## src/rtl/shift_ctrl8_if.sv

```systemverilog
// Command/op handshake bundle between the command source,
// the shift controller and the shifter op/shamt inputs.
interface shift_ctrl8_if;
   logic       i_valid;
   logic [1:0] i_cmd;
   logic [4:0] i_amount;
   logic       o_ready;
   logic [2:0] o_op;
   logic [1:0] o_shamt;
   logic       o_busy;
   logic       o_done;

   modport master (
      output i_valid, i_cmd, i_amount,
      input  o_ready, o_op, o_shamt, o_busy, o_done
   );

   modport slave (
      input  i_valid, i_cmd, i_amount,
      output o_ready, o_op, o_shamt, o_busy, o_done
   );
endinterface

```

## src/rtl/shift_ctrl8.sv

```systemverilog
// Sequencer issuing LOAD / shift / done op cycles to the
// 8-bit shifter for one command of 0-31 positions.
module shift_ctrl8 (
   input  logic          clk,
   input  logic          reset_n,
   shift_ctrl8_if.slave  bus
);
   typedef enum logic [1:0] {IDLE, LOAD, SHIFT, DONE} state_t;

   state_t     state, state_n;
   logic [3:0] rem, rem_n;
   logic [1:0] cmd, cmd_n;
   logic [1:0] step;

   always_ff @(posedge clk or negedge reset_n) begin
      if (!reset_n) begin
         state <= IDLE;
         rem   <= 4'd0;
         cmd   <= 2'd0;
      end else begin
         state <= state_n;
         rem   <= rem_n;
         cmd   <= cmd_n;
      end
   end

   // Amounts of 8 or more give the same result as 8
   assign step = (rem > 4'd3) ? 2'd3 : rem[1:0];

   always_comb begin
      state_n = state;
      rem_n   = rem;
      cmd_n   = cmd;
      unique case (state)
         IDLE: begin
            if (bus.i_valid) begin
               state_n = LOAD;
               cmd_n   = bus.i_cmd;
               if (bus.i_cmd == 2'b11)
                  rem_n = 4'd0;
               else if (bus.i_amount >= 5'd8)
                  rem_n = 4'd8;
               else
                  rem_n = bus.i_amount[3:0];
            end
         end
         LOAD: state_n = (rem == 4'd0) ? DONE : SHIFT;
         SHIFT: begin
            rem_n   = rem - {2'b00, step};
            state_n = (rem_n == 4'd0) ? DONE : SHIFT;
         end
         DONE: state_n = IDLE;
         default: state_n = IDLE;
      endcase
   end

   always_comb begin
      bus.o_ready = 1'b0;
      bus.o_op    = 3'b000;
      bus.o_shamt = 2'b00;
      bus.o_busy  = 1'b0;
      bus.o_done  = 1'b0;
      unique case (state)
         IDLE: bus.o_ready = 1'b1;
         LOAD: begin
            bus.o_op   = 3'b001;
            bus.o_busy = 1'b1;
         end
         SHIFT: begin
            bus.o_busy  = 1'b1;
            bus.o_shamt = step;
            unique case (1'b1)
               (cmd == 2'b00): bus.o_op = 3'b010;
               (cmd == 2'b01): bus.o_op = 3'b011;
               (cmd == 2'b10): bus.o_op = 3'b100;
               default:        bus.o_op = 3'b000;
            endcase
         end
         DONE: bus.o_done = 1'b1;
         default: bus.o_ready = 1'b1;
      endcase
   end
endmodule

```

## src/flat_wrapper.sv

```systemverilog
// flat-port wrapper written by rule: the top's interface ports become plain ports
module shift_ctrl8_flat 
  (clk, reset_n, bus_i_valid, bus_i_cmd, bus_i_amount, bus_o_ready, bus_o_op, bus_o_shamt, bus_o_busy, bus_o_done);
  shift_ctrl8_if bus_i ();
  input  logic clk;
  input  logic reset_n;
  input wire logic [$bits(bus_i.i_valid)-1:0] bus_i_valid;
  input wire logic [$bits(bus_i.i_cmd)-1:0] bus_i_cmd;
  input wire logic [$bits(bus_i.i_amount)-1:0] bus_i_amount;
  output wire logic [$bits(bus_i.o_ready)-1:0] bus_o_ready;
  output wire logic [$bits(bus_i.o_op)-1:0] bus_o_op;
  output wire logic [$bits(bus_i.o_shamt)-1:0] bus_o_shamt;
  output wire logic [$bits(bus_i.o_busy)-1:0] bus_o_busy;
  output wire logic [$bits(bus_i.o_done)-1:0] bus_o_done;
  assign bus_i.i_valid = bus_i_valid;
  assign bus_i.i_cmd = bus_i_cmd;
  assign bus_i.i_amount = bus_i_amount;
  assign bus_o_ready = bus_i.o_ready;
  assign bus_o_op = bus_i.o_op;
  assign bus_o_shamt = bus_i.o_shamt;
  assign bus_o_busy = bus_i.o_busy;
  assign bus_o_done = bus_i.o_done;
  shift_ctrl8 u_core (.clk(clk), .reset_n(reset_n), .bus(bus_i));
endmodule
```

## config.mk

```make
export PLATFORM = ihp-sg13g2
export DESIGN_NAME = shift_ctrl8_flat
export DESIGN_NICKNAME = d
export VERILOG_FILES = /design/src/rtl/shift_ctrl8_if.sv /design/src/rtl/shift_ctrl8.sv /design/src/flat_wrapper.sv
export SDC_FILE = /design/constraint.sdc
export NUM_CORES = 1
export LEC_CHECK = 0
export BUFFER_PORTS_ARGS = -buffer_cell sg13g2_buf_4
export CAP_MARGIN = 20
export CORE_AREA = 20 20 84 87
export CTS_CLUSTER_DIAMETER = 100
export CTS_CLUSTER_SIZE = 6
export DETAILED_ROUTE_END_ITERATION = 16
export DIE_AREA = 0 0 104 107
export PLACE_DENSITY_LB_ADDON = 0.15
export SYNTH_ARGS = -nofsm -noshare
export SYNTH_HDL_FRONTEND = slang
export SYNTH_SLANG_ARGS = --single-unit
```

## constraint.sdc

```tcl
create_clock -name clk -period 1.15 [get_ports clk]
set_clock_uncertainty 0.15 [all_clocks]
set_input_delay 0.0575 -clock clk [delete_from_list [all_inputs] [get_ports clk]]
set_output_delay 0.0575 -clock clk [all_outputs]
set_load 0.02 [all_outputs]
```

## ihp-sg13g2_excerpts/config.mk

```make
# Excerpt of ihp-sg13g2/config.mk
# The design's config.mk overrides what is set with ?=.
export DONT_USE_CELLS += \
sg13g2_lgcp_1 \
sg13g2_sighold \
sg13g2_slgcp_1 \
sg13g2_dfrbp_2
export CORE_MARGIN ?= 17.5
export PLACE_DENSITY ?= 0.65
export MIN_ROUTING_LAYER    ?= Metal2
export MAX_ROUTING_LAYER    ?= Metal5
```

## ihp-sg13g2_excerpts/tech.lef

```lef
# Excerpt of ihp-sg13g2/lef/sg13g2_tech.lef
LAYER Metal1
  TYPE ROUTING ;
  DIRECTION HORIZONTAL ;
  PITCH 0.42 ;
  WIDTH 0.16 ;
END Metal1
LAYER Metal2
  TYPE ROUTING ;
  DIRECTION VERTICAL ;
  PITCH 0.48 ;
  WIDTH 0.20 ;
END Metal2
LAYER Metal3
  TYPE ROUTING ;
  DIRECTION HORIZONTAL ;
  PITCH 0.42 ;
  WIDTH 0.20 ;
END Metal3
LAYER Metal4
  TYPE ROUTING ;
  DIRECTION VERTICAL ;
  PITCH 0.48 ;
  WIDTH 0.20 ;
END Metal4
LAYER Metal5
  TYPE ROUTING ;
  DIRECTION HORIZONTAL ;
  PITCH 0.42 ;
  WIDTH 0.20 ;
END Metal5
# Excerpt of ihp-sg13g2/lef/sg13g2_stdcell.lef
SITE CoreSite
  CLASS CORE ;
  SIZE 0.48 BY 3.78 ;
END CoreSite
```

## ihp-sg13g2_excerpts/setRC.tcl

```tcl
# Excerpt of ihp-sg13g2/setRC.tcl
# Resistance in kohm and capacitance in pF, per um of wire. Final timing uses extracted values instead.
set_layer_rc -layer Metal2 -resistance 2.53519E-03 -capacitance 1.69121E-04
set_layer_rc -layer Metal3 -resistance 1.54329E-03 -capacitance 1.82832E-04
set_layer_rc -layer Metal4 -resistance 6.31424E-04 -capacitance 1.66454E-04
set_layer_rc -layer Metal5 -resistance 6.84051E-04 -capacitance 8.57431E-05
set_wire_rc -signal -resistance 2.07259E-03 -capacitance 1.73072E-04
set_wire_rc -clock -resistance 2.48603E-03 -capacitance 1.44812E-04
```

## ihp-sg13g2_excerpts/cells.lib

```liberty
/* Excerpt of the cell library that the flow read, with its values unchanged. Cells: for some kinds
   of gate, the type with the most instances after synthesis of run 1. It also covers part of the
   worst setup path after synthesis of run 1. Some of that path's arcs have their delay table, in
   full. The other tables are samples, cut to their first index points. Other cells, attributes and
   tables are omitted. */
/* ihp-sg13g2/lib/sg13g2_stdcell_typ_1p20V_25C.lib */
library (sg13g2_stdcell_typ_1p20V_25C) {
  delay_model : table_lookup;
  capacitive_load_unit (1,pf);
  leakage_power_unit : "1pW";
  time_unit : "1ns";
  voltage_unit : "1V";
  input_threshold_pct_fall : 50;
  input_threshold_pct_rise : 50;
  nom_temperature : 25;
  nom_voltage : 1.2;
  output_threshold_pct_fall : 50;
  output_threshold_pct_rise : 50;
  slew_lower_threshold_pct_fall : 20;
  slew_lower_threshold_pct_rise : 20;
  slew_upper_threshold_pct_fall : 80;
  slew_upper_threshold_pct_rise : 80;
  operating_conditions (sg13g2_stdcell_typ_1p20V_25C) {
    process : 1;
    temperature : 25;
    voltage : 1.2;
  }
  lu_table_template (TIMING_DELAY_7x7ds1) {
    variable_1 : input_net_transition;
    variable_2 : total_output_net_capacitance;
  }
  power_lut_template (passive_POWER_7x1ds1) {
    variable_1 : input_transition_time;
  }
  cell (sg13g2_dfrbpq_1) {
    area : 48.9888;
    cell_leakage_power : 510.516;
    pin (Q) {
      direction : "output";
      function : "IQ";
    }
    pin (CLK) {
      direction : "input";
      capacitance : 0.00276968;
      internal_power () {
        rise_power (passive_POWER_7x1ds1) {
          index_1 ("0.0186, 0.0966, 0.174");
          values ( \
            "0.0110468, 0.0106605, 0.0106869" \
          );
        }
      }
    }
    pin (D) {
      direction : "input";
      capacitance : 0.00141962;
    }
    pin (RESET_B) {
      direction : "input";
      capacitance : 0.00508666;
    }
    ff (IQ,IQN) {
      clear : "RESET_B'";
      clocked_on : "CLK";
      next_state : "D";
    }
  }
  cell (sg13g2_inv_1) {
    area : 5.4432;
    cell_leakage_power : 63.0032;
    pin (Y) {
      direction : "output";
      function : "!(A)";
    }
    pin (A) {
      direction : "input";
      capacitance : 0.00286745;
    }
  }
  cell (sg13g2_nand2_1) {
    area : 7.2576;
    pin (Y) {
      direction : "output";
      function : "!(A*B)";
      timing () {
        related_pin : "B";
        timing_sense : negative_unate;
        timing_type : combinational;
        cell_fall (TIMING_DELAY_7x7ds1) {
          index_1 ("0.0186, 0.0966, 0.174, 0.3294, 0.6408, 1.263, 2.5074");
          index_2 ("0.001, 0.0234, 0.039, 0.0648, 0.108, 0.18, 0.3");
          values ( \
            "0.0350609, 0.128175, 0.191859, 0.297118, 0.473446, 0.766725, 1.25585", \
            "0.0596944, 0.16506, 0.229528, 0.335047, 0.5114, 0.805367, 1.2942", \
            "0.0739712, 0.196359, 0.264002, 0.370969, 0.547623, 0.84148, 1.33094", \
            "0.0923331, 0.247586, 0.323694, 0.43819, 0.618674, 0.913244, 1.40263", \
            "0.116725, 0.327295, 0.421046, 0.55329, 0.750662, 1.05624, 1.54838", \
            "0.151386, 0.445147, 0.56843, 0.735453, 0.970356, 1.31214, 1.83084", \
            "0.202186, 0.606791, 0.781096, 1.00635, 1.30755, 1.72415, 2.31785" \
          );
        }
      }
    }
    pin (A) {
      direction : "input";
      capacitance : 0.00288593;
    }
    pin (B) {
      direction : "input";
      capacitance : 0.00297812;
    }
  }
  cell (sg13g2_nor2_1) {
    area : 7.2576;
    cell_leakage_power : 82.9235;
    pin (Y) {
      direction : "output";
      function : "!(A+B)";
      timing () {
        related_pin : "B";
        timing_sense : negative_unate;
        timing_type : combinational;
        cell_rise (TIMING_DELAY_7x7ds1) {
          index_1 ("0.0186, 0.0966, 0.174, 0.3294, 0.6408, 1.263, 2.5074");
          index_2 ("0.001, 0.0234, 0.039, 0.0648, 0.108, 0.18, 0.3");
          values ( \
            "0.0354437, 0.167884, 0.257977, 0.406183, 0.654438, 1.06774, 1.75696", \
            "0.0583183, 0.203188, 0.293381, 0.442158, 0.690831, 1.10461, 1.79402", \
            "0.0706742, 0.236449, 0.327929, 0.476635, 0.725244, 1.14, 1.82824", \
            "0.0875366, 0.294866, 0.395804, 0.54924, 0.798443, 1.21217, 1.90141", \
            "0.110238, 0.382659, 0.507416, 0.682432, 0.944948, 1.36212, 2.05097", \
            "0.139966, 0.503209, 0.664244, 0.885028, 1.19355, 1.64636, 2.34522", \
            "0.178398, 0.659607, 0.878351, 1.16965, 1.5666, 2.11326, 2.89652" \
          );
        }
      }
    }
    pin (A) {
      direction : "input";
      capacitance : 0.00304068;
    }
    pin (B) {
      direction : "input";
      capacitance : 0.00291906;
    }
  }
  cell (sg13g2_o21ai_1) {
    area : 9.072;
    cell_leakage_power : 126.64;
    pin (Y) {
      direction : "output";
      function : "!((A1+A2)*B1)";
    }
    pin (A1) {
      direction : "input";
      capacitance : 0.00337155;
    }
    pin (A2) {
      direction : "input";
      capacitance : 0.0033406;
    }
    pin (B1) {
      direction : "input";
      capacitance : 0.00320963;
    }
  }
}
```

-- Word level (Yosys, flattened, before mapping)
Cells that the tools add are included.
- add/subtract/negate cells: 1
- order comparisons: 2
- equality and inequality tests: 7
- multiplexer cells: 15
- reductions and logical operators: 8
- operators by type and width (kind ; number):
    $mux W4 ; 3
    $pmux W3 S3 ; 1
    $eq A2 B2 Y1 const B ; 4
    $logic_not A4 Y1 ; 2
    $pmux W2 S4 ; 1
    $pmux W4 S2 ; 1
    $mux W2 ; 3
    $pmux W3 S2 ; 1
    $ge A5 B4 Y1 const B ; 1
    $mux W1 ; 5
    $eq A2 B1 Y1 const B ; 2
    $gt A4 B2 Y1 const B ; 1
    $logic_not A2 Y1 ; 2
    $reduce_and A2 Y1 ; 2
    $sub A4 B2 Y4 ; 1
    $ne A2 B2 Y1 const B ; 1
    $reduce_bool A2 Y1 ; 1
    $reduce_or A2 Y1 ; 1
- register bits after elaboration: 8
- input bits: 10
- output and inout port bits: 8
- logic and storage cells: 36

-- Depth between registers and ports, before layout
Gate-level depths: netlist of run 1.
- depth in word-level cells: 6
- gate-level depth with buffers: 4
- depth with buffers taken out: 4

-- Least setup slack after synthesis of run 1
No wires, ideal clock.
- path kind: register to register
- start: register u_core.state[0]
- end: register u_core.cmd[0]
- library setup time: 0.118 ns
- data arrival time: 0.700 ns
- required time: 0.882 ns
- path slack: 0.182 ns
- stages on the path, launching flop included: 4
- buffers on the path: 0
- period minus slack after synthesis: 0.968 ns
- cells stage by stage: dfrbpq_1 nor2_1 nand2_1 mux2_1
- word-level cells in the longest chain between the ends: 2
- ends and longest elaborated chain (element ; RTL line ; RTL):
    start: declaration ; shift_ctrl8.sv:10 ; state_t state, state_n;
    start signal: assignment ; shift_ctrl8.sv:21 ; state <= state_n;
    $logic_not A2 Y1 ; shift_ctrl8.sv:34 ; unique case (state)
    $reduce_and A2 Y1 (no line) ; n/a ;
    end signal: assignment ; shift_ctrl8.sv:23 ; cmd <= cmd_n;
    end: declaration ; shift_ctrl8.sv:12 ; logic [1:0] cmd, cmd_n;
Every way passes these cells.
A chain may end at the register's enable or synchronous reset.

-- Worst setup path after layout of run 1
- start: input port bus_i_cmd[1]
- end: register u_core.rem[3]
- word-level cells in the longest chain between the ends: 4
- ends and longest elaborated chain (element ; RTL line ; RTL):
    start: declaration ; flat_wrapper.sv:8 ; input wire logic [$bits(bus_i.i_cmd)-1:0] bus_i_cmd;
    $eq A2 B2 Y1 ; shift_ctrl8.sv:39 ; if (bus.i_cmd == 2'b11)
    $mux W4 ; shift_ctrl8.sv:39 ;
    $mux W4 ; shift_ctrl8.sv:36 ; if (bus.i_valid) begin
    $pmux W4 S2 ; shift_ctrl8.sv:34 ;
    end signal: assignment ; shift_ctrl8.sv:22 ; rem <= rem_n;
    end: declaration ; shift_ctrl8.sv:11 ; logic [3:0] rem, rem_n;
Every way passes these cells. The select of a mux whose other input is x is not followed.

-- The excerpt's cells in the synthesized netlist of run 1
- instances and area (cell ; number ; area (sq um)):
    nor2_1 ; 9 ; 65.3
    dfrbpq_1 ; 8 ; 391.9
    o21ai_1 ; 8 ; 72.6
    inv_1 ; 8 ; 43.5
    nand2_1 ; 7 ; 50.8
    types not in the excerpt (14) ; 23 ; 266.7
    total ; 63 ; 890.8

-- Slew, load and delay along the worst setup path after synthesis of run 1
No wires, ideal clock.
- path kind: register to register
- launch clock arrival: 0.0000 ns
- arcs (cell ; pins ; edges ; slew at the input (ns) ; output load (pF) ; arc delay (ns)):
    dfrbpq_1 ; CLK->Q ; rise->fall ; 0.0000 ; 0.0251 ; 0.2039
    nor2_1 ; B->Y ; fall->rise ; 0.0838 ; 0.0231 ; 0.1955
    nand2_1 ; B->Y ; rise->fall ; 0.2068 ; 0.0131 ; 0.1479
    mux2_1 ; S->X ; fall->rise ; 0.1059 ; 0.0014 ; 0.1526
- data arrival time: 0.6999 ns
- required time: 0.8820 ns
- path slack: 0.1821 ns

==> results.py, run 1 <==
metrics = {
    "placed_design": {
        "place_area_um2": 1145,
        "gp_congestion": 0.4830,
        "place.detailed.hpwl_um": 1715,
        "dpl_worst_slack_ns": 0.09588,
        "io_buffers": 17,
    },
    "drt": {
        "wl_metal2_um": 1123,
        "metal3_wirelength_um": 1001,
        "detailed_route_vias_per_instance": 5.538,
        "drcViolationCount": 0,
        "routed_wirelength_um": 2125,
        "dr.first_iter.drc_count": 12,
        "total_metal4_wirelength_after_detailed_routing_um": 0,
        "dr.pass1.iters": 3,
        "post_drt_wl_per_cell_um": 23.35,
        "detailroute.via_count": 504,
        "detail-route-antenna-nets": 0,
    },
    "clock_tree": {
        "clk_path_buf_depth": 2,
        "clock-root-buffer": "sg13g2_buf_2",
        "ctsHtreeMaxLevel": 1,
        "tritoncts_num_sinks": 8,
        "cts_inserted_buffers": 3,
        "worstSkewPairLatency_ns": 0.15,
        "tritoncts_clock_tree": "built",
        "clkSlewWorstSetupHoldPaths_ns": 0.05,
    },
    "synth": {
        "avgSynthCellArea_um2": 14.14,
        "synthDominantAreaCellType": "sg13g2_dfrbpq_1",
        "yosys.cell_types.count": 19,
        "postSynthCellCount": 63,
        "number_of_warnings_issued_by_yosys": 1,
        "ys_ff_latch": 8,
        "synth.area.top_cells": "sg13g2_dfrbpq_1 44%, sg13g2_o21ai_1 8.1%, sg13g2_nor2_1 7.3%",
        "share_of_the_synthesized_area_in_the_top_cell_type_pct": 43.99,
        "netlist_area_um2": 890.9,
        "synth_seq_area_share_pct": 43.99,
        "mappedNetlistNets": 73,
    },
    "min_path": {
        "worstHoldPathType": "in -> reg",
    },
    "final_layout": {
        "fill_count": 283,
        "flow.area_growth_from_synthesis_pct": 41.34,
        "layout-drive-gt1-share_pct": 24.18,
        "multi_input_comb_area_um2": 455.4,
        "post-route-cell-area_um2": 1259,
        "leading_cell_types_in_the_layout_fill_and_taps_excluded": "17 x sg13g2_buf_4, 9 x sg13g2_nor2_1, 8 x sg13g2_inv_1, 8 x sg13g2_o21ai_1, 8 x sg13g2_dfrbpq_1",
        "antenna_cells": 0,
        "num-nets-final": 103,
        "sequential_cell_area_in_the_final_layout_um2": 391.9,
        "mostFrequentLayoutCell": "sg13g2_buf_4",
    },
    "critical_path": {
        "timing.critical_path.required_ns": 1.04,
        "cp_data_arrival_time_ns": 0.95,
        "cp-start-kind": "primary input",
        "path_class": "in -> reg",
        "timing.critical_path.fanout_max": 3,
        "critical_path.endpoint_type": "flip-flop",
    },
    "floorplan": {
        "dieWidth_um": 104,
        "placementRows": 17,
        "die_footprint_um2": 11130,
        "start_util_pct": 21.72,
        "die_h_um": 107,
        "io-pin-count": 18,
        "design.core.area_um2": 4102,
        "tap-cell-count": 0,
    },
    "job": {
        "timing.max_cap.violations": 0,
    },
    "sta": {
        "slew-limit-headroom_pct": 91.69,
        "fin_tns_setup_ns": 0,
        "rsz0062_at_grt": "false",
        "fmax_mhz": 938.3,
        "tightest_slew_ns": 0.2085,
        "setup_viol_count_final": 0,
        "layout_min_cycle_time_ns": 1.066,
        "final_report_max_slew_violation_count": 0,
        "final_min_period_over_clock_period_pct": 92.67,
        "report.final.hold_viol_count": 0,
        "max_fanout_violation_count": 0,
        "layout_setup_ws_ns": 0.08429,
    },
    "global_route": {
        "grt_start_max_net_pins": 9,
        "via_count_of_the_first_global_routing_pass": 530,
        "grt_pass1_wl_um": 3405,
        "track_usage_pct": 2.975,
        "overflow": 0,
        "grt_antenna_before_repair": 0,
    },
    "power": {
        "power_leakage_nw": 183.6,
        "ir_worst_vdd_v": 0.002958,
        "pwr_density_cell_nw_per_um2": 1143,
    },
    "status": {
        "status": "finished clean",
    },
}
[power breakdown]
part	switching [mW]	internal (mW)	total [mW]
Sequential	0.0902	0.554	0.644
Clock	0.0601	0.0516	0.112
Combinational	0.350	0.333	0.683
Total	0.500	0.938	1.44
[cell type report]
cell class,count,area share [%]
inverter,8,3.458
sequential,8,31.12
multi-input combinational,47,36.17
clock buffer,3,2.161
timing repair buffer,25,27.09
[through the flow]
stage	hold slack [ns]	std cells	util (%)	power (mW)
after global routing	0.02092	91	30.69	1.536
after CTS	0.007349	88	30.16	1.432
after floorplan	0.004508	63	-	1.024
after global placement	0.1080	81	27.91	1.316
final	0.009051	91	30.69	1.439
after detailed placement	0.1070	81	27.91	1.307
[registers in the layout, summed over array words and instances (netlist names)]
register	flops
u_core.cmd	2
u_core.rem	4
u_core.state	2
[synth_stat cells]
master / instances
sg13g2_nor2_1: 9
sg13g2_dfrbpq_1: 8
sg13g2_inv_1: 8
sg13g2_o21ai_1: 8
sg13g2_nand2_1: 7
sg13g2_nand4_1: 4
sg13g2_a21oi_1: 3
sg13g2_mux2_1: 3
sg13g2_nor3_1: 2
sg13g2_or2_1: 2
sg13g2_a21o_1: 1
sg13g2_a221oi_1: 1
sg13g2_a22oi_1: 1
sg13g2_and2_1: 1
sg13g2_nand2b_1: 1
sg13g2_nand2b_2: 1
sg13g2_nand3_1: 1
sg13g2_nand3b_1: 1
sg13g2_nor2b_2: 1
[path summary, 6_finish.rpt]
check / cells after the start / start / endpoint / slack, ns
setup / recovery: 6 / bus_i_cmd[1] / u_core.rem[3] / 0.08
hold / removal: 4 / bus_i_amount[1] / u_core.rem[1] / 0.009
hold reg to reg: 1 / u_core.cmd[0] / u_core.cmd[0] / 0.19
max in group asynchronous: 2 / reset_n / u_core.state[1] / 0.48
min in group asynchronous: 2 / reset_n / u_core.rem[0] / 0.35
setup reg to reg: 5 / u_core.state[0] / u_core.rem[1] / 0.10
[cell families after synthesis]
logic type | share of synthesized area [%]
buffers and inverters | 4.888
and+or+nand+nor | 29.53
muxes | 6.110
AOI/OAI and AO/OA | 15.48
DFF | 43.99
[worst max-delay path, cell delays in order]
cell and delay (ns):
sg13g2_dlygate4sd3_1 0.35, sg13g2_buf_4 0.09, sg13g2_nand2_1 0.09, sg13g2_and2_1 0.12
sg13g2_a221oi_1 0.15, sg13g2_a21oi_1 0.09
[metal layers]
metal	up-vias	share of wire (%)	GRT usage [%]
Metal1	278	-	-
Metal2	226	53	7.090
Metal3	0	47	5.095
Metal4	0	0	0
Metal5	-	0	0
[what timing repair did]
action,in CTS,in global routing
setup endpoints to repair,0,2
setup buffers,0,3
gates resized for setup,0,0
endpoints found under the hold margin,11,0
hold buffers,4,0
Note: power is estimated with default switching activity, not from simulation.
==> run 2, diff against run 1 <==
- CAP_MARGIN: 20 -> 0
- CORE_AREA: 20 20 84 87 -> 20 20 83 86
- DIE_AREA: 0 0 104 107 -> 0 0 103 106
==> run 2 against run 1 <==
First-iteration DRC count rose to 5.0 times the previous value. Core utilization up 2.3 points. Worst hold slack better by 0.0011 ns. Clock power about the same. Sequential cell count unchanged. Largest cell class unchanged. Largest power group unchanged. Highest routed layer is now Metal4.
==> results.py, run 2 (synthesized netlist as in run 1, its figures left out) <==
metrics = {
    "final_layout": {
        "fill_count": 267,
        "leading_cell_types_in_the_layout_fill_and_taps_excluded": "17 x sg13g2_buf_4, 9 x sg13g2_nor2_1, 8 x sg13g2_inv_1, 8 x sg13g2_o21ai_1, 8 x sg13g2_dfrbpq_1",
        "flip_flop_count_of_the_largest_register_after_layout": 4,
        "mostFrequentLayoutCell": "sg13g2_buf_4",
        "layout-drive-gt1-share_pct": 24.72,
        "antenna_cells": 0,
        "num-nets-final": 101,
        "largestRegisters": "u_core.rem: 4 flops, u_core.cmd: 2 flops, u_core.state: 2 flops",
        "flow.area_growth_from_synthesis_pct": 39.72,
        "largest_register": "u_core.rem",
    },
    "placed_design": {
        "gp_congestion": 0.4981,
        "io_buffers": 17,
        "place.detailed.hpwl_um": 1676,
    },
    "critical_path": {
        "cp_data_arrival_time_ns": 0.96,
        "timing.critical_path.fanout_max": 8,
        "timing.critical_path.required_ns": 1.04,
        "path_class": "reg -> reg",
        "critical_path.endpoint_type": "flip-flop",
        "cp-start-kind": "flip-flop",
    },
    "drt": {
        "dr.first_iter.drc_count": 60,
        "detailroute.via_count": 499,
        "wl_metal2_um": 1082,
        "total_metal4_wirelength_after_detailed_routing_um": 9,
        "detail-route-antenna-nets": 0,
        "drcViolationCount": 0,
        "metal3_wirelength_um": 947,
        "routed_wirelength_um": 2039,
        "detailed_route_vias_per_instance": 5.607,
        "dr.max_layer_used": "Metal4",
        "post_drt_wl_per_cell_um": 22.91,
        "dr.pass1.iters": 4,
    },
    "power": {
        "power_frac_seq_pct": 45.3,
        "power.switching_fraction_pct": 34.99,
        "power_leakage_nw": 162.1,
        "power_switching_mw": 0.4999,
        "cell_internal_pwr_mw": 0.9285,
        "pwr_density_cell_nw_per_um2": 1148,
        "comb_power_share_pct": 46.9,
        "ir_worst_vdd_v": 0.006474,
        "share_clk_of_total_power_pct": 7.9,
    },
    "sta": {
        "tightest_slew_ns": 0.1946,
        "max_fanout_violation_count": 0,
        "fin_tns_setup_ns": 0,
        "final_min_period_over_clock_period_pct": 92.95,
        "fmax_mhz": 935.6,
        "slew-limit-headroom_pct": 92.24,
        "rsz0062_at_grt": "false",
        "report.final.hold_viol_count": 0,
        "final_report_max_slew_violation_count": 0,
        "layout_min_cycle_time_ns": 1.069,
        "setup_viol_count_final": 0,
        "final_hold_slack_ns": 0.01013,
    },
    "floorplan": {
        "die_h_um": 106,
        "start_util_pct": 23.61,
        "dieWidth_um": 103,
        "placementRows": 16,
        "design.core.area_um2": 3774,
        "tap-cell-count": 0,
        "die_footprint_um2": 10920,
        "io-pin-count": 18,
    },
    "min_path": {
        "worstHoldPathType": "in -> reg",
    },
    "global_route": {
        "grt_pass1_wl_um": 3218,
        "grt_start_max_net_pins": 9,
        "via_count_of_the_first_global_routing_pass": 537,
        "grt_antenna_before_repair": 0,
        "overflow": 0,
        "track_usage_pct": 2.784,
    },
    "clock_tree": {
        "ctsHtreeMaxLevel": 1,
        "tritoncts_clock_tree": "built",
        "worstSkewPairLatency_ns": 0.15,
        "tritoncts_num_sinks": 8,
        "cts_inserted_buffers": 3,
        "resized_after_cts": 0,
        "clk_path_buf_depth": 2,
        "clkSlewWorstSetupHoldPaths_ns": 0.05,
        "clock-root-buffer": "sg13g2_buf_2",
    },
    "status": {
        "status": "finished clean",
    },
    "job": {
        "timing.max_cap.violations": 0,
    },
}
-- run 2: path summary, 6_finish.rpt --
path | from | to | slack, ns | depth (start not counted)
worst max-delay path | u_core.state[0] | u_core.rem[0] | 0.08 | 5
worst min-delay path | bus_i_valid | u_core.state[0] | 0.01 | 3
worst max register to register | u_core.state[0] | u_core.rem[0] | 0.08 | 5
worst min register to register | u_core.cmd[1] | u_core.cmd[1] | 0.19 | 1
max in group asynchronous | reset_n | u_core.rem[1] | 0.48 | 2
min in group asynchronous | reset_n | u_core.cmd[0] | 0.35 | 2
-- run 2: final cells by class --
class                   instances  area [µm²]  share of cell area, %
clock buffers                   3       27.22                  2.187
inverters                       8       43.55                  3.499
multi-input cells              47       455.4                  36.59
flip-flops and latches          8       391.9                  31.49
repair buffers                 23       326.6                  26.24
-- run 2: routing by layer --
metal	up-vias	track usage [%]
Metal2	222	7.034
Metal4	0	0
Metal1	273	-
Metal5	-	0
Metal3	4	4.477
-- run 2: worst max-delay path, cell delays in order (launching register included) --
cell and delay, ns:
sg13g2_dfrbpq_1 0.27, sg13g2_nand2b_2 0.17, sg13g2_buf_1 0.09, sg13g2_nand4_1 0.10, sg13g2_o21ai_1 0.06, sg13g2_mux2_1 0.11
-- run 2: through the flow --
step	worst slack, ns	instances	area (µm²)	utilization, %	power (mW)
6_report	0.08113	89	1245	32.98	1.429
5_1_grt	0.001380	89	1245	32.98	1.517
4_1_cts	0.07893	87	1230	32.60	1.419
3_5_place_dp	0.09744	80	1138	30.14	1.296
3_3_place_gp	0.09406	80	1138	30.14	1.304
2_1_floorplan	0.1821	63	890.9	-	1.024
-- run 2: power by group through the flow --
| stage | Combinational (mW) | Sequential [mW] | Clock (mW) |
|---|---|---|---|
| after CTS | 0.658 | 0.646 | 0.114 |
| after detailed placement | 0.644 | 0.652 | 0 |
| final | 0.670 | 0.647 | 0.112 |
| after global placement | 0.651 | 0.653 | 0 |
| after global routing | 0.733 | 0.660 | 0.124 |
| after floorplan | 0.398 | 0.625 | 0 |
-- run 2: what timing repair did --
item / in CTS / in global routing
endpoints found under the setup margin: 0 / 1
endpoints found under the hold margin: 11 / 0
setup buffers: 0 / 2
hold buffers: 4 / 0
==> run 3, diff against run 2 <==
- clock period: 1.15 -> 1 ns (I/O delays scaled with it)
==> run 3 against run 2 <==
Sequential power rose by 15%. Largest power group unchanged. Critical path type unchanged. First-iteration DRC count fell by 70%. Core utilization rose by 3.5 points. Clock power rose by 15%. Critical endpoint is now u_core.rem[3].
==> results.py, run 3 (synthesized netlist as in run 1, its figures left out) <==
metrics = {
    "drt": {
        "detailed_route_vias_per_instance": 5.323,
        "dr.max_layer_used": "Metal4",
        "wl_metal2_um": 1121,
        "detail-route-antenna-nets": 0,
        "post_drt_wl_per_cell_um": 21.03,
        "routed_wirelength_um": 2082,
        "dr.first_iter.drc_count": 18,
        "metal3_wirelength_um": 950,
        "detailroute.via_count": 527,
        "total_metal4_wirelength_after_detailed_routing_um": 10,
        "dr.pass1.iters": 4,
        "drcViolationCount": 0,
    },
    "global_route": {
        "grt_antenna_before_repair": 0,
        "grt_start_max_net_pins": 9,
        "grt_pass1_wl_um": 3376,
        "via_count_of_the_first_global_routing_pass": 596,
        "track_usage_pct": 2.842,
        "overflow": 0,
    },
    "critical_path": {
        "cp_data_arrival_time_ns": 0.87,
        "timing.critical_path.required_ns": 0.88,
        "cp_slowest_stage_delay_ns": 0.20,
        "worst_path_cell_chain": "nand2b_2 > and2_2 > a221oi_1 > a21oi_1",
        "cp-start-kind": "flip-flop",
        "timing.critical_path.fanout_max": 8,
        "crit_slowest_cell": "sg13g2_dfrbpq_2",
        "reg2reg_from": "u_core.state[0]",
        "critical_path.endpoint_type": "flip-flop",
        "setup.worst_path.start": "u_core.state[0]",
        "path_class": "reg -> reg",
    },
    "sta": {
        "rsz0062_at_grt": "true",
        "max_fanout_violation_count": 0,
        "final_min_period_over_clock_period_pct": 98.44,
        "final_hold_slack_ns": 0.005679,
        "tightest_slew_ns": 0.2000,
        "report.final.hold_viol_count": 0,
        "final_report_max_slew_violation_count": 0,
        "setup_viol_count_final": 0,
        "slew-limit-headroom_pct": 92.02,
        "fmax_mhz": 1016,
        "layout_min_cycle_time_ns": 0.9844,
    },
    "final_layout": {
        "largest_register": "u_core.rem",
        "layout.cells.non_filler": 99,
        "antenna_cells": 0,
        "leading_cell_types_in_the_layout_fill_and_taps_excluded": "15 x sg13g2_buf_4, 9 x sg13g2_nor2_1, 8 x sg13g2_inv_1, 8 x sg13g2_o21ai_1",
        "flip_flop_count_of_the_largest_register_after_layout": 4,
        "flow.area_growth_from_synthesis_pct": 54.58,
        "num-nets-final": 111,
        "mostFrequentLayoutCell": "sg13g2_buf_4",
        "post-route-cell-area_um2": 1377,
        "layout-drive-gt1-share_pct": 32.32,
        "final_core_utilization_pct": 36.49,
        "largestRegisters": "u_core.rem: 4 flops, u_core.cmd: 2 flops, u_core.state: 2 flops",
    },
    "floorplan": {
        "io-pin-count": 18,
        "tap-cell-count": 0,
        "design.core.area_um2": 3774,
        "die_h_um": 106,
        "die_footprint_um2": 10920,
        "dieWidth_um": 103,
        "placementRows": 16,
        "start_util_pct": 23.61,
    },
    "clock_tree": {
        "worstSkewPairLatency_ns": 0.15,
        "clkSlewWorstSetupHoldPaths_ns": 0.05,
        "tritoncts_num_sinks": 8,
        "clk_path_buf_depth": 2,
        "cts_inserted_buffers": 3,
        "tritoncts_clock_tree": "built",
        "ctsHtreeMaxLevel": 1,
        "clock-root-buffer": "sg13g2_buf_2",
    },
    "min_path": {
        "worstHoldPathType": "in -> reg",
        "hp-start": "bus_i_valid",
    },
    "power": {
        "pwr_density_cell_nw_per_um2": 1290,
        "p_total_mw": 1.776,
        "ir_worst_vdd_v": 0.005623,
        "power_leakage_nw": 156.2,
    },
    "placed_design": {
        "place.detailed.hpwl_um": 1665,
        "gp_congestion": 0.4972,
        "io_buffers": 17,
        "dp.cells": 86,
        "place_area_um2": 1183,
    },
    "status": {
        "status": "finished clean",
    },
    "job": {
        "timing.max_cap.violations": 0,
    },
}
run 3: cell types whose count changed in the layout (fill, tap and decap cells not counted), sizes merged:
cell / previous run / this run
buf: 22 / 30
dlygate4sd3: 4 / 6
run 3: per-layer routing:
metal   vias up  global-route usage, %
Metal1      297                      -
Metal2      224                  7.034
Metal3        6                  4.674
Metal4        0                      0
Metal5        -                      0
run 3: through the flow:
stage	worst slack [ns]	setup TNS [ns]
4_1_cts	0.0002355	0
3_5_place_dp	0.03562	0
2_1_floorplan	0.03212	0
5_1_grt	-0.03805	-0.2032
3_3_place_gp	0.02177	0
6_report	0.01557	0
run 3: cell type report:
class / count / area [µm²]
fillers: 261 / 2397
multi-input cells: 47 / 466.3
repair buffers: 33 / 440.9
flip-flops and latches: 8 / 399.2
inverters: 8 / 43.55
clock buffers: 3 / 27.22
run 3: worst max-delay path, delay by kind of cell (launching register included):
kind / cells / cell delay, ns
AND/OR/NAND/NOR: 2 / 0.31
flip-flops: 1 / 0.20
AO/OA/AOI/OAI: 2 / 0.20
run 3: timing repair:
item,4_1_cts,5_1_grt
setup endpoints to repair,5,9
pin swaps,0,7
setup buffers,1,4
gates resized for setup,1,9
hold endpoints to repair,13,0
hold buffers,6,0
run 3: power breakdown:
| part | switching, mW | total, mW | internal (mW) |
|---|---|---|---|
| clock network | 0.0696 | 0.129 | 0.0594 |
| logic | 0.425 | 0.902 | 0.476 |
| registers | 0.0952 | 0.745 | 0.650 |
| total | 0.590 | 1.78 | 1.19 |
run 3: path summary, 6_finish.rpt:
kind	end	slack [ns]	depth (start not counted)
worst max-delay path	u_core.rem[3]	0.02	4
min in group asynchronous	u_core.rem[2]	0.34	2
worst min register to register	u_core.rem[2]	0.19	2
max in group asynchronous	u_core.state[1]	0.34	2
worst max register to register	u_core.rem[3]	0.02	4
worst min-delay path	u_core.rem[3]	0.006	4
